$ cat config.mk
export PLATFORM = ihp-sg13g2
export DESIGN_NAME = fpu_fcmp_pipe
export DESIGN_NICKNAME = d
export VERILOG_FILES = /design/src/rtl/fpu_fcmp_pipe.sv
export SDC_FILE = /design/constraint.sdc
export NUM_CORES = 1
export LEC_CHECK = 0
export ABC_AREA = 1
export BUFFER_PORTS_ARGS = -buffer_cell sg13g2_buf_2
export CORE_MARGIN = 25
export CORE_UTILIZATION = 56
export DETAILED_ROUTE_END_ITERATION = 7
export GPL_ROUTABILITY_DRIVEN = 0
export GPL_TIMING_DRIVEN = 0
export PLACE_DENSITY = 0.88
export SETUP_SLACK_MARGIN = 0.02
export SLEW_MARGIN = 20
export SYNTH_ARGS = -nofsm -noshare
export SYNTH_HDL_FRONTEND = slang
export SYNTH_SLANG_ARGS = --single-unit
$ cat constraint.sdc
create_clock -name i_clk -period 3.35 [get_ports i_clk]
set_input_delay 0.335 -clock i_clk [delete_from_list [all_inputs] [get_ports i_clk]]
set_output_delay 0.335 -clock i_clk [all_outputs]
set_load 0.005 [all_outputs]
$ cat src/rtl/fpu_fcmp_pipe.sv
// fpu_fcmp_pipe: compare / min-max / sign-inject / classify unit for FP32.
// The result is formed combinationally from the operands and then carried
// through NUM_STAGES valid/ready register stages together with the tag.
// i_op is one-hot: [0]=FCMP [1]=FMINMAX [2]=FSGNJ [3]=FCLASS.
// o_fflags layout is {NV, DZ, OF, UF, NX}; only NV is ever raised.
module fpu_fcmp_pipe #(
   parameter int unsigned FP_FMT     = 0,   // 0 = FP32, the only format implemented
   parameter int unsigned NUM_STAGES = 1,   // 0..4, 0 = combinational passthrough
   parameter int unsigned TAG_WIDTH  = 5
) (
   input  logic                    i_clk,
   input  logic                    i_rst,
   input  logic                    i_flush,
   input  logic [3:1][31:0]        i_rs,
   input  logic [3:0]              i_op,
   input  logic [2:0]              i_rm,
   input  logic [TAG_WIDTH-1:0]    i_tag,
   input  logic                    i_in_valid,
   output logic                    o_in_ready,
   output logic [31:0]             o_result,
   output logic [4:0]              o_fflags,
   output logic [TAG_WIDTH-1:0]    o_tag,
   output logic                    o_out_valid,
   input  logic                    i_out_ready
);

   localparam int unsigned FLEN = 32;
   localparam int unsigned PW   = FLEN + 5 + TAG_WIDTH;

   localparam logic [3:0] OP_FCMP    = 4'b0001;
   localparam logic [3:0] OP_FMINMAX = 4'b0010;
   localparam logic [3:0] OP_FSGNJ   = 4'b0100;
   localparam logic [3:0] OP_FCLASS  = 4'b1000;

   localparam logic [2:0] RM_RNE = 3'd0;
   localparam logic [2:0] RM_RTZ = 3'd1;
   localparam logic [2:0] RM_RDN = 3'd2;

   localparam logic [31:0] CANON_QNAN = 32'h7FC0_0000;

   // rs3 is architecturally present but has no role in these operations
   logic unused_s;
   assign unused_s = ^i_rs[3];

   // RISC-V FCLASS one-hot mask for one FP32 operand
   function automatic logic [9:0] fclass(input logic [31:0] x);
      logic       s;
      logic       e_max;
      logic       e_zero;
      logic       m_zero;
      logic [9:0] m;
      s      = x[31];
      e_max  = &x[30:23];
      e_zero = ~|x[30:23];
      m_zero = ~|x[22:0];
      m      = 10'd0;
      if (e_max && !m_zero) begin
         m[9] = x[22];
         m[8] = ~x[22];
      end else if (e_max) begin
         m[0] = s;
         m[7] = ~s;
      end else if (e_zero && m_zero) begin
         m[3] = s;
         m[4] = ~s;
      end else if (e_zero) begin
         m[2] = s;
         m[5] = ~s;
      end else begin
         m[1] = s;
         m[6] = ~s;
      end
      return m;
   endfunction

   logic [31:0] a_s, b_s;
   logic        a_nan_s, b_nan_s, a_snan_s, b_snan_s;
   logic        any_nan_s, any_snan_s, both_zero_s;
   logic        mag_lt_s, mag_gt_s;
   logic        eq_s, lt_s, ltz_s;
   logic [31:0] res_s;
   logic [4:0]  flags_s;

   // operand classification and the two orderings (IEEE compare, signed-zero aware)
   always_comb begin
      a_s         = i_rs[1];
      b_s         = i_rs[2];
      a_nan_s     = (&a_s[30:23]) & (|a_s[22:0]);
      b_nan_s     = (&b_s[30:23]) & (|b_s[22:0]);
      a_snan_s    = a_nan_s & ~a_s[22];
      b_snan_s    = b_nan_s & ~b_s[22];
      any_nan_s   = a_nan_s | b_nan_s;
      any_snan_s  = a_snan_s | b_snan_s;
      both_zero_s = ~(|a_s[30:0]) & ~(|b_s[30:0]);
      mag_lt_s    = a_s[30:0] < b_s[30:0];
      mag_gt_s    = a_s[30:0] > b_s[30:0];
      eq_s        = (a_s == b_s) | both_zero_s;
      if (a_s[31] != b_s[31]) begin
         lt_s  = a_s[31] & ~both_zero_s;
         ltz_s = a_s[31];
      end else if (a_s[31] == 1'b0) begin
         lt_s  = mag_lt_s;
         ltz_s = mag_lt_s;
      end else begin
         lt_s  = mag_gt_s;
         ltz_s = mag_gt_s;
      end
   end

   // sub-operation select and result/flag formation
   always_comb begin
      res_s   = 32'd0;
      flags_s = 5'd0;
      case (i_op)
         OP_FCMP: begin
            case (i_rm)
               RM_RNE: begin
                  res_s   = {31'd0, (lt_s | eq_s) & ~any_nan_s};
                  flags_s = {any_nan_s, 4'd0};
               end
               RM_RTZ: begin
                  res_s   = {31'd0, lt_s & ~any_nan_s};
                  flags_s = {any_nan_s, 4'd0};
               end
               RM_RDN: begin
                  res_s   = {31'd0, eq_s & ~any_nan_s};
                  flags_s = {any_snan_s, 4'd0};
               end
               default: begin
                  res_s   = 32'd0;
                  flags_s = 5'd0;
               end
            endcase
         end
         OP_FMINMAX: begin
            if ((i_rm == RM_RNE) || (i_rm == RM_RTZ)) begin
               flags_s = {any_snan_s, 4'd0};
               if (a_nan_s && b_nan_s) begin
                  res_s = CANON_QNAN;
               end else if (a_nan_s) begin
                  res_s = b_s;
               end else if (b_nan_s) begin
                  res_s = a_s;
               end else if (i_rm == RM_RNE) begin
                  res_s = ltz_s ? a_s : b_s;
               end else begin
                  res_s = ltz_s ? b_s : a_s;
               end
            end else begin
               res_s   = 32'd0;
               flags_s = 5'd0;
            end
         end
         OP_FSGNJ: begin
            case (i_rm)
               RM_RNE:  res_s = {b_s[31], a_s[30:0]};
               RM_RTZ:  res_s = {~b_s[31], a_s[30:0]};
               RM_RDN:  res_s = {a_s[31] ^ b_s[31], a_s[30:0]};
               default: res_s = 32'd0;
            endcase
         end
         OP_FCLASS: begin
            res_s = {22'd0, fclass(a_s)};
         end
         default: begin
            res_s   = 32'd0;
            flags_s = 5'd0;
         end
      endcase
   end

   generate
      if (NUM_STAGES == 0) begin : g_comb
         logic unused_ctl_s;
         assign unused_ctl_s = i_clk ^ i_rst ^ i_flush;
         assign o_result     = res_s;
         assign o_fflags     = flags_s;
         assign o_tag        = i_tag;
         assign o_out_valid  = i_in_valid;
         assign o_in_ready   = i_out_ready;
      end else begin : g_pipe
         logic [NUM_STAGES-1:0] valid_q, valid_d;
         logic [PW-1:0]         data_q [NUM_STAGES];
         logic [PW-1:0]         data_d [NUM_STAGES];
         logic [NUM_STAGES:0]   ready_s;
         logic [NUM_STAGES:0]   vchain_s;
         logic [PW-1:0]         dchain_s [NUM_STAGES+1];

         // stage k may load when empty or when the stage after it can drain
         always_comb begin
            ready_s[NUM_STAGES] = i_out_ready;
            for (int k = NUM_STAGES - 1; k >= 0; k--) begin
               ready_s[k] = ~valid_q[k] | ready_s[k+1];
            end
         end

         // incoming valid/data seen by each stage (entry 0 is the request port)
         always_comb begin
            vchain_s[0] = i_in_valid;
            dchain_s[0] = {res_s, flags_s, i_tag};
            for (int k = 0; k < NUM_STAGES; k++) begin
               vchain_s[k+1] = valid_q[k];
               dchain_s[k+1] = data_q[k];
            end
         end

         // next state: flush empties every stage, otherwise load on ready
         always_comb begin
            for (int k = 0; k < NUM_STAGES; k++) begin
               valid_d[k] = valid_q[k];
               data_d[k]  = data_q[k];
               if (i_flush) begin
                  valid_d[k] = 1'b0;
               end else if (ready_s[k]) begin
                  valid_d[k] = vchain_s[k];
               end else begin
                  valid_d[k] = valid_q[k];
               end
               if (ready_s[k] && vchain_s[k] && !i_flush) begin
                  data_d[k] = dchain_s[k];
               end else begin
                  data_d[k] = data_q[k];
               end
            end
         end

         // stage registers, cleared asynchronously
         always_ff @(posedge i_clk or posedge i_rst) begin
            if (i_rst) begin
               valid_q <= '0;
               for (int k = 0; k < NUM_STAGES; k++) begin
                  data_q[k] <= '0;
               end
            end else begin
               valid_q <= valid_d;
               for (int k = 0; k < NUM_STAGES; k++) begin
                  data_q[k] <= data_d[k];
               end
            end
         end

         assign o_out_valid = valid_q[NUM_STAGES-1];
         assign o_in_ready  = ready_s[0];
         assign {o_result, o_fflags, o_tag} = data_q[NUM_STAGES-1];
      end
   endgenerate

endmodule

==> results of run 1 <==
[logic make-up after synthesis]
logic type      synth area share
buf+inv                   0.1196
flops                     0.2998
xor+xnor                 0.01594
compound gates            0.1494
simple gates              0.4000
mux                      0.01423
other cells             0.001139
[where the power goes]
part / switching [W] / total [W] / internal, W
logic: 0.000170 / 0.000304 / 0.000134
clock network: 0.000111 / 0.000211 / 0.0000994
registers: 0.0000182 / 0.000713 / 0.000695
total: 0.000299 / 0.00123 / 0.000928
[synthesized netlist by cell type, types with 6 or more instances]
| cell type | n |
|---|---|
| a21oi_1 | 62 |
| a221oi_1 | 8 |
| dfrbpq_1 | 39 |
| nor2_1 | 66 |
| nand3_1 | 68 |
| nand2_1 | 115 |
| nand2_2 | 8 |
| nor2b_1 | 7 |
| inv_1 | 79 |
| a22oi_1 | 9 |
| nand2b_1 | 6 |
| nor4_1 | 14 |
| buf_1 | 19 |
| o21ai_1 | 18 |
| nand4_1 | 11 |
[state kept, by name, indices dropped and copies added, names as in the netlist]
| register | flops |
|---|---|
| o_out_valid | 1 |
| g_pipe.data_q | 38 |
[final cells by class]
cell class / count / area (sq um) / area share
buffer: 28 / 274.0 / 0.03506
clock buffer: 9 / 130.6 / 0.01672
clock inverter: 1 / 5.443 / 0.0006965
inverter: 86 / 488.1 / 0.06246
multi-input combinational: 418 / 3694 / 0.4727
sequential: 39 / 1911 / 0.2445
tie: 4 / 29.03 / 0.003715
timing repair buffer: 147 / 1283 / 0.1642
[how the worst max path moves through the flow]
stage,start,cells past startpoint,to
final,i_rs[8],25,g_pipe.data_q[38]
after global routing,i_rs[8],25,g_pipe.data_q[38]
after CTS,i_rs[8],24,g_pipe.data_q[40]
after detailed placement,i_rs[8],25,g_pipe.data_q[38]
after global placement,i_rs[58],20,g_pipe.data_q[32]
after floorplan,i_rs[22],21,g_pipe.data_q[35]
[per-stage QoR]
step / utilization / hold WS (ns) / std cells
finish: 0.7218 / 0.2229 / 732
global route: 0.7218 / 0.1999 / 732
CTS: 0.7218 / 0.2054 / 732
detailed placement: 0.7092 / 0.2838 / 722
global placement: 0.6905 / 0.2817 / 694
floorplan: - / 0.2755 / 575
[critical path: stages]
cell and delay, ns:
buf_2 0.06, inv_1 0.11, o21ai_1 0.13, a21oi_1 0.11
nand3_1 0.10, nor2_1 0.11, nand2_1 0.07, nand2_1 0.05
nand2_1 0.07, nand2_2 0.06, nand2_2 0.05, nand2_2 0.04
nand2_2 0.05, nand2_1 0.04, nand3_1 0.11, buf_8 0.11
buf_1 0.14, nand2_2 0.11, buf_8 0.10, buf_1 0.22
nand2_2 0.08, nand2_1 0.05, nand2_1 0.05, nand2_1 0.04
nand2_1 0.04
[routing by layer]
metal	routed length, um	GRT usage	up-vias
Metal1	-	-	2230
Metal2	9137	0.2637	1966
Metal3	7895	0.1569	289
Metal4	1678	0.008264	15
Metal5	97	0	-
==> metrics, run 1 <==
status completed; fmax approximately 430 MHz; Skew-Pair Late Insertion Delay about 0.24 ns; pre-CTS setup slack about 0.83 ns; Nets 846; HPWL after DPL 16,100 um; hold buffers post-CTS 0; maximum vdd drop 0.001919 V; top cell type's share of synthesized area 0.2998; share of layout cells above drive strength 1 0.2131; Synth Flop Type dfrbpq_1; FF-to-FF Start o_out_valid; Area after DPL roughly 7700 sq um; Hold Crit Class in2reg; vias in the first global route 4,389; Pins Over Slew Limit 0; DR WL/cell 25.70 um; RSZ-0062 raised after global routing no; post-synthesis register bit count 39; Final Setup Violations 0; Startpoint Class input port; Tap Cells 0; Syn Std Cell Area about 6400 sq um; number of I/O pins 157; Slew @ Worst Pin 0.2747 ns; cts repair resizes 0; FF-to-FF End g_pipe.data_q[13]; max-fanout violation count 0; pin count of the biggest net entering global routing 9; H-tree levels 3; Ys Warns 1; Post-Syn Instances 572; cell taking the most area after synthesis dfrbpq_1; ANT nets after route 0; Root Buffer buf_4; Slew HR 0.8904; min-delay src i_flush; crit path max fanout 8; Setup Total Neg Slack 0 ns; TritonCTS buffer count 9; mean post-synth cell area 11.14 sq um; WP data arrival 2.44 ns; Max Clock Skew between 0.008 and 0.009 ns; Overflow after GRT 0; post-route cell area 7815 sq um; Worst Setup End Kind flip-flop; commonest non-fill, non-tap cells in the layout buf_2, nand2_1, inv_1; hold violation count in the final report 0; setup ws final 1.030 ns; worst hold path depth 2; row count 27; sequential area share after synthesis 0.2998; top post-synthesis cells by area dfrbpq_1, nand2_1, nand3_1; Worst R2R Setup Slack approximately 1.9 ns; GRT Util Overall 0.1039; filler instances between 500 and 600; Clock Pin Slew Worst Setup and Hold Paths 0.04 ns; Iteration-0 DRC Markers 483; # port buffers 119; Clock Path Buffers 2; Clock Sinks 39; Worst Path Required 3.47 ns; drt total wl 18,810 um; period utilization 0.6926; WHS Endpoint o_out_valid; Netlist cell types 32; CP Class in2reg; post-layout min period 2.320 ns; MaxCap Viol Count 0; CORE AREA 10,830 sq um; first-pass GRT wire length 28,600 um; Die Wd around 160 um; total power 0.001228 W; Post-route DRC 0; commonest non-fill, non-tap cell in the layout buf_2; Syn-to-layout area delta 22.60%; first-pass iteration count of the detailed router 5; reg2reg path depth 9; # diodes 0; drt via density between 6 and 7; CTS tree built; Setup Buffers After CTS 0; Die Y 156.7 um; die area 24,550 sq um; initial antenna violation count 0; vias 4,500; Initial Utilization 0.5887; leakage 222.2 nW; PwrDens 157.1 nW/um^2
Note: power is estimated with default switching activity, not from simulation.
==> run 2, diff against run 1 <==
--- a/config.mk
+++ b/config.mk
@@ -8,11 +8,11 @@
 export ABC_AREA = 1
 export BUFFER_PORTS_ARGS = -buffer_cell sg13g2_buf_2
 export CORE_MARGIN = 25
-export CORE_UTILIZATION = 56
+export CORE_UTILIZATION = 52
 export DETAILED_ROUTE_END_ITERATION = 7
 export GPL_ROUTABILITY_DRIVEN = 0
 export GPL_TIMING_DRIVEN = 0
-export PLACE_DENSITY = 0.88
+export PLACE_DENSITY = 0.82
 export SETUP_SLACK_MARGIN = 0.02
 export SLEW_MARGIN = 20
 export SYNTH_ARGS = -nofsm -noshare
==> constraint.sdc (replaced) <==
create_clock -name i_clk -period 2.4 [get_ports i_clk]
set_input_delay 0.24 -clock i_clk [delete_from_list [all_inputs] [get_ports i_clk]]
set_output_delay 0.24 -clock i_clk [all_outputs]
set_load 0.005 [all_outputs]
==> run 2 against run 1 <==
Against the previous run: largest power group unchanged; clock-buffer cell count stayed put; critical path depth is 3 lower; clock power is 43% higher; non-clock buffer count is 1 higher; clock skew is 0.0013 ns higher; final cell count is 0.14% higher; register-to-register slack worse by 0.97 ns; die area is 5.2% higher; power is 41% higher; sequential cell count stayed put.
==> metrics, run 2 (synthesized netlist as in run 1, its figures left out) <==
period utilization 0.9176; share of layout cells above drive strength 1 0.2142 (+0.001074); drt via density 6.149 (about the same); commonest non-fill, non-tap cell in the layout buf_2; first-pass iteration count of the detailed router 5 (unchanged); Setup Total Neg Slack 0 ns (unchanged); row count 28 (+3.7%); Max Clock Skew 0.009810 ns (+0.001254 ns); fmax 454.1 MHz; WP data arrival 2.30 ns (-0.14 ns); FF-to-FF Start o_out_valid; commonest non-fill, non-tap cells in the layout buf_2, nand2_1, inv_1; Syn-to-layout area delta 22.74%; Die Y 160.7 um (+2.6%); Root Buffer buf_4; Largest register FFs 38 (unchanged); vias in the first global route 4,384 (-0.11%); NetSw 0.0004289 W (+43%); worst hold path depth 2 (unchanged); vias 4,507 (+0.16%); Hold Crit Class in2reg; switching share of total power 0.2486 (+0.004716); CP startpoint i_rs[8]; Tap Cells 0 (unchanged); maximum vdd drop 0.007797 V (+310%); first-pass GRT wire length 29,640 um (+3.6%); Most flops, register g_pipe.data_q; PwrDens 220.5 nW/um^2 (+40%); Worst Setup End Kind flip-flop; hold violation count in the final report 0 (unchanged); reg2reg path depth 9 (unchanged); Die Wd 160.7 um (+2.6%); H-tree levels 3 (unchanged); Clock Pin Slew Worst Setup and Hold Paths 0.05 ns (about the same); post-layout min period 2.202 ns; Logic pwr share 0.249 (about the same); ANT nets after route 0 (unchanged); Internal 0.001296 W (+40%); Pins Over Slew Limit 0 (unchanged); leakage 272.6 nW (+23%); Startpoint Class input port; Initial Utilization 0.5479 (-0.04086); hold buffers post-CTS 0 (unchanged); max-fanout violation count 0 (unchanged); HPWL after DPL 16,670 um (+3.5%); DR WL/cell 26.60 um (+3.5%); crit path max fanout 8 (unchanged); drt total wl 19,500 um (+3.7%); filler instances 633 (+8.6%); # diodes 0 (unchanged); RSZ-0062 raised after global routing no; Overflow after GRT 0 (unchanged); initial antenna violation count 0 (unchanged); die area 25,830 sq um (+5.2%); MaxCap Viol Count 0 (unchanged); Skew-Pair Late Insertion Delay 0.24 ns (about the same); sequential power share 0.577 (-0.004); Slew @ Worst Pin 0.2955 ns (+0.02071 ns); CTS tree built; Final Setup Violations 0 (unchanged); number of I/O pins 157 (unchanged); GRT Util Overall 0.1007 (-0.003265); Clock Sinks 39 (unchanged); Hold Slack 0.1162 ns (-0.1067 ns); Nets 847 (+0.12%); Iteration-0 DRC Markers 398 (-18%); CP Class in2reg; Clk pwr share 0.174 (+0.003); min-delay src i_flush; Worst Path Required 2.50 ns (-0.97 ns); Clock Path Buffers 2 (unchanged); TritonCTS buffer count 9 (unchanged); # port buffers 119 (unchanged); CORE AREA 11,630 sq um (+7.5%); status completed; Slew HR 0.8822 (-0.008259); Post-route DRC 0 (unchanged); pin count of the biggest net entering global routing 9 (unchanged)
run 2: cell count changes in the layout (fill, tap and decap cells not counted), sizes merged:
cell / delta
buf: +1
run 2: timing repair:
action | in CTS | in global routing
resized for setup | 0 | 1
setup buffers | 0 | 0
endpoints found under the setup margin | 0 | 10
run 2: area by class of cell:
class	instances	area (sq um)	share of cell area
multi-input combinational	418	3694	0.4722
inverter	86	488.1	0.06238
clock buffer	9	130.6	0.01670
buffer	28	274.0	0.03502
clock inverter	1	5.443	0.0006957
sequential	39	1911	0.2442
tie	4	29.03	0.003711
timing repair buffer	148	1292	0.1651
run 2: critical path, cell delays in order:
cell     delay [ns]
buf_2          0.06
inv_1          0.12
o21ai_1        0.12
a21oi_1        0.09
nand3_1        0.10
nor2_1         0.13
nand2_1        0.07
nand2_1        0.05
nand2_1        0.07
nand2_2        0.06
nand2_1        0.08
nand2_2        0.06
nand2_1        0.05
nand3_1        0.06
buf_8          0.08
buf_1          0.17
nand2_2        0.17
buf_8          0.12
buf_2          0.13
nand2_1        0.06
nand3_1        0.11
a21oi_1        0.10
run 2: per-stage QoR:
step	area, sq um	utilization	setup WS, ns	instances	total power, W
2_1_floorplan	6396	-	0.7445	575	0.001220
3_3_place_gp	7475	0.6425	0.4133	694	0.001401
3_5_place_dp	7686	0.6606	-0.03655	723	0.001428
4_1_cts	7822	0.6723	0.2100	733	0.001728
5_1_grt	7824	0.6725	0.02465	733	0.001813
6_report	7824	0.6725	0.1978	733	0.001725
run 2: power by group through the flow:
stage	logic [W]	clock network (W)	registers, W
after floorplan	0.000215	0	0.00100
after global placement	0.000398	0	0.00100
after detailed placement	0.000422	0	0.00101
after CTS	0.000425	0.000307	0.000996
after global routing	0.000474	0.000338	0.00100
final	0.000429	0.000301	0.000995
run 2: path summary, 6_finish.rpt:
| kind | to | slack [ns] |
|---|---|---|
| hold reg to reg | g_pipe.data_q[37] | 0.30 |
| hold / removal | o_out_valid | 0.12 |
| setup / recovery | g_pipe.data_q[10] | 0.20 |
| max in group asynchronous | g_pipe.data_q[2] | 1.42 |
| min in group asynchronous | g_pipe.data_q[16] | 0.43 |
| setup reg to reg | g_pipe.data_q[14] | 0.97 |
run 2: per-layer routing:
metal	wire length, um	track usage	share of wire
Metal2	9721	0.2559	0.50
Metal3	8486	0.1556	0.44
Metal4	1223	0.002782	0.063
Metal5	67	0	0.0034
==> run 3, diff against run 2 <==
--- a/config.mk
+++ b/config.mk
@@ -13,6 +13,7 @@
 export GPL_ROUTABILITY_DRIVEN = 0
 export GPL_TIMING_DRIVEN = 0
 export PLACE_DENSITY = 0.82
+export REMOVE_ABC_BUFFERS = 1
 export SETUP_SLACK_MARGIN = 0.02
 export SLEW_MARGIN = 20
 export SYNTH_ARGS = -nofsm -noshare
==> run 3 against run 2 <==
Against the previous run: clock power about the same; non-clock buffer count decreased by 13; sequential cell count unchanged; largest power group unchanged; combinational power decreased by 4%; worst hold slack improved by 0.0046 ns; die area unchanged; final area decreased by 1.9%; maximum frequency increased by 0.19%.
==> metrics, run 3 (synthesized netlist as in run 1, its figures left out) <==
Worst Setup End Kind flip-flop; Iteration-0 DRC Markers 400 (+0.50%); DR WL/cell 26.75 um (+0.56%); RSZ-0062 raised after global routing no; Die Wd 160.7 um (unchanged); HPWL after DPL 16,160 um (-3.1%); Clk pwr share 0.175 (about the same); crit path max fanout 8 (unchanged); Slew HR 0.8386 (-0.04352); Root Buffer buf_4; first-pass iteration count of the detailed router 5 (unchanged); Skew-Pair Late Insertion Delay 0.24 ns (about the same); Post-route DRC 0 (unchanged); Internal 0.001281 W (-1.1%); Metal3 routed WL 8652 um (+2.0%); share of layout cells above drive strength 1 0.2111 (-0.003077); die area 25,830 sq um (unchanged); first-pass GRT wire length 29,150 um (-1.6%); dpl cells 709 (-1.9%); Initial Utilization 0.5479 (unchanged); Die Y 160.7 um (unchanged); pin count of the biggest net entering global routing 9 (unchanged); WHS Endpoint o_out_valid; CORE AREA 11,630 sq um (unchanged); CTS tree built; # diodes 0 (unchanged); MaxCap Viol Count 0 (unchanged); ANT nets after route 0 (unchanged); Metal2 WL 9116 um (-6.2%); status completed; Pins Over Slew Limit 0 (unchanged); Worst Path Required 2.52 ns (+0.02 ns); Max Clock Skew 0.01082 ns (+0.001011 ns); non-filler cells, final 720 (-1.8%); Hold Slack 0.1208 ns (+0.004572 ns); pre-CTS setup slack -0.1060 ns (-0.06942 ns); reg2reg path depth 12 (+3); commonest non-fill, non-tap cells in the layout buf_2, nand2_1, inv_1; FF-to-FF Start o_out_valid; hold violation count in the final report 0 (unchanged); Logic pwr share 0.240 (-0.009); Clock Pin Slew Worst Setup and Hold Paths 0.05 ns (about the same); drt total wl 19,260 um (-1.2%); post-layout min period 2.198 ns (-0.004189 ns); Nets 834 (-1.5%); fmax 455.0 MHz (+0.19%); Tap Cells 0 (unchanged); commonest non-fill, non-tap cell in the layout buf_2; Overflow after GRT 0 (unchanged); Startpoint Class input port; initial antenna violation count 0 (unchanged); number of I/O pins 157 (unchanged); switching share of total power 0.2484 (about the same); NetSw 0.0004237 W (-1.2%); Clock Path Buffers 2 (unchanged); TritonCTS buffer count 9 (unchanged); period utilization 0.9158 (-0.001745); H-tree levels 3 (unchanged); FF-to-FF End g_pipe.data_q[10]; row count 28 (unchanged); setup ws final 0.2020 ns (+0.004189 ns); sequential power share 0.584 (+0.007); Top Layer Used Metal5; wire length on Metal4 1477 um (+21%); leakage 269.9 nW (-1.0%); Final Setup Violations 0 (unchanged); PwrDens 222.3 nW/um^2 (+0.82%); min-delay src i_flush; Largest register FFs 38 (unchanged); worst hold path depth 2 (unchanged); Most flops, register g_pipe.data_q; CP Class in2reg; GRT Util Overall 0.1003 (-0.0003806); Clock Sinks 39 (unchanged); Worst R2R Setup Slack 0.62 ns (-0.35 ns); drt via density 6.176 (+0.45%); Hold Crit Class in2reg; vias 4,447 (-1.3%); Slew @ Worst Pin 0.4046 ns (+0.1091 ns); fin util 0.6594 (-0.01310); # port buffers 120 (+0.84%); vias in the first global route 4,293 (-2.1%); WP data arrival 2.31 ns (about the same); Syn-to-layout area delta 20.35%; max-fanout violation count 0 (unchanged); maximum vdd drop 0.002788 V (-64%); total power 0.001705 W (-1.1%)
==> run 3: worst max path at each step <==
stage                   from                 to  slack, ns  cells after the start
global placement     i_rs[8]  g_pipe.data_q[40]      -0.86                     20
floorplan           i_rs[58]  g_pipe.data_q[39]       0.06                     20
CTS                 i_rs[26]  g_pipe.data_q[36]       0.14                     21
detailed placement  i_rs[26]  g_pipe.data_q[36]      -0.11                     21
global route         i_rs[8]  g_pipe.data_q[19]       0.02                     22
finish               i_rs[8]  g_pipe.data_q[13]       0.20                     22
==> run 3: power groups by stage <==
stage	combinational, W	clock [W]	sequential, W
finish	0.000410	0.000299	0.000996
global route	0.000456	0.000333	0.00100
CTS	0.000407	0.000305	0.000997
detailed placement	0.000404	0	0.00101
global placement	0.000383	0	0.00100
floorplan	0.000197	0	0.00100
==> run 3: final cells by class <==
| class | instances | area [sq um] |
|---|---|---|
| multi-input cells | 418 | 3694 |
| fillers | 696 | 3963 |
| clock inverters | 1 | 5.443 |
| repair buffers | 163 | 1413 |
| inverters | 86 | 488.1 |
| clock buffers | 9 | 130.6 |
| tie cells | 4 | 29.03 |
| flip-flops and latches | 39 | 1911 |
==> run 3: stage by stage <==
step	area, sq um	TNS, ns
2_1_floorplan	6122	0
3_3_place_gp	7210	-25.40
3_5_place_dp	7515	-1.087
4_1_cts	7651	0
5_1_grt	7671	0
6_report	7671	0
==> run 3: critical path: stages <==
cell     delay, ns
buf_2         0.06
inv_1         0.11
o21ai_1       0.12
a21oi_1       0.10
nand3_1       0.10
nor2_1        0.10
nand2_1       0.06
nand2_1       0.04
nand2_1       0.08
nand2_2       0.06
nand2_1       0.08
nand2_2       0.06
nand2_1       0.05
nand3_1       0.04
buf_1         0.16
buf_2         0.17
nand2_2       0.07
buf_1         0.14
buf_1         0.19
nand2_1       0.07
nand3_1       0.09
a21oi_1       0.09
==> run 3: repair_timing <==
action	in CTS	in global routing
setup buffers	0	1
gates resized for setup	0	3
endpoints found under the hold margin	0	0
endpoints found under the setup margin	0	23
hold buffers	0	0
==> run 3: layer usage <==
metal,up-vias,track usage
Metal5,-,0
Metal1,2202,-
Metal4,2,0.006085
Metal3,268,0.1556
Metal2,1975,0.2509
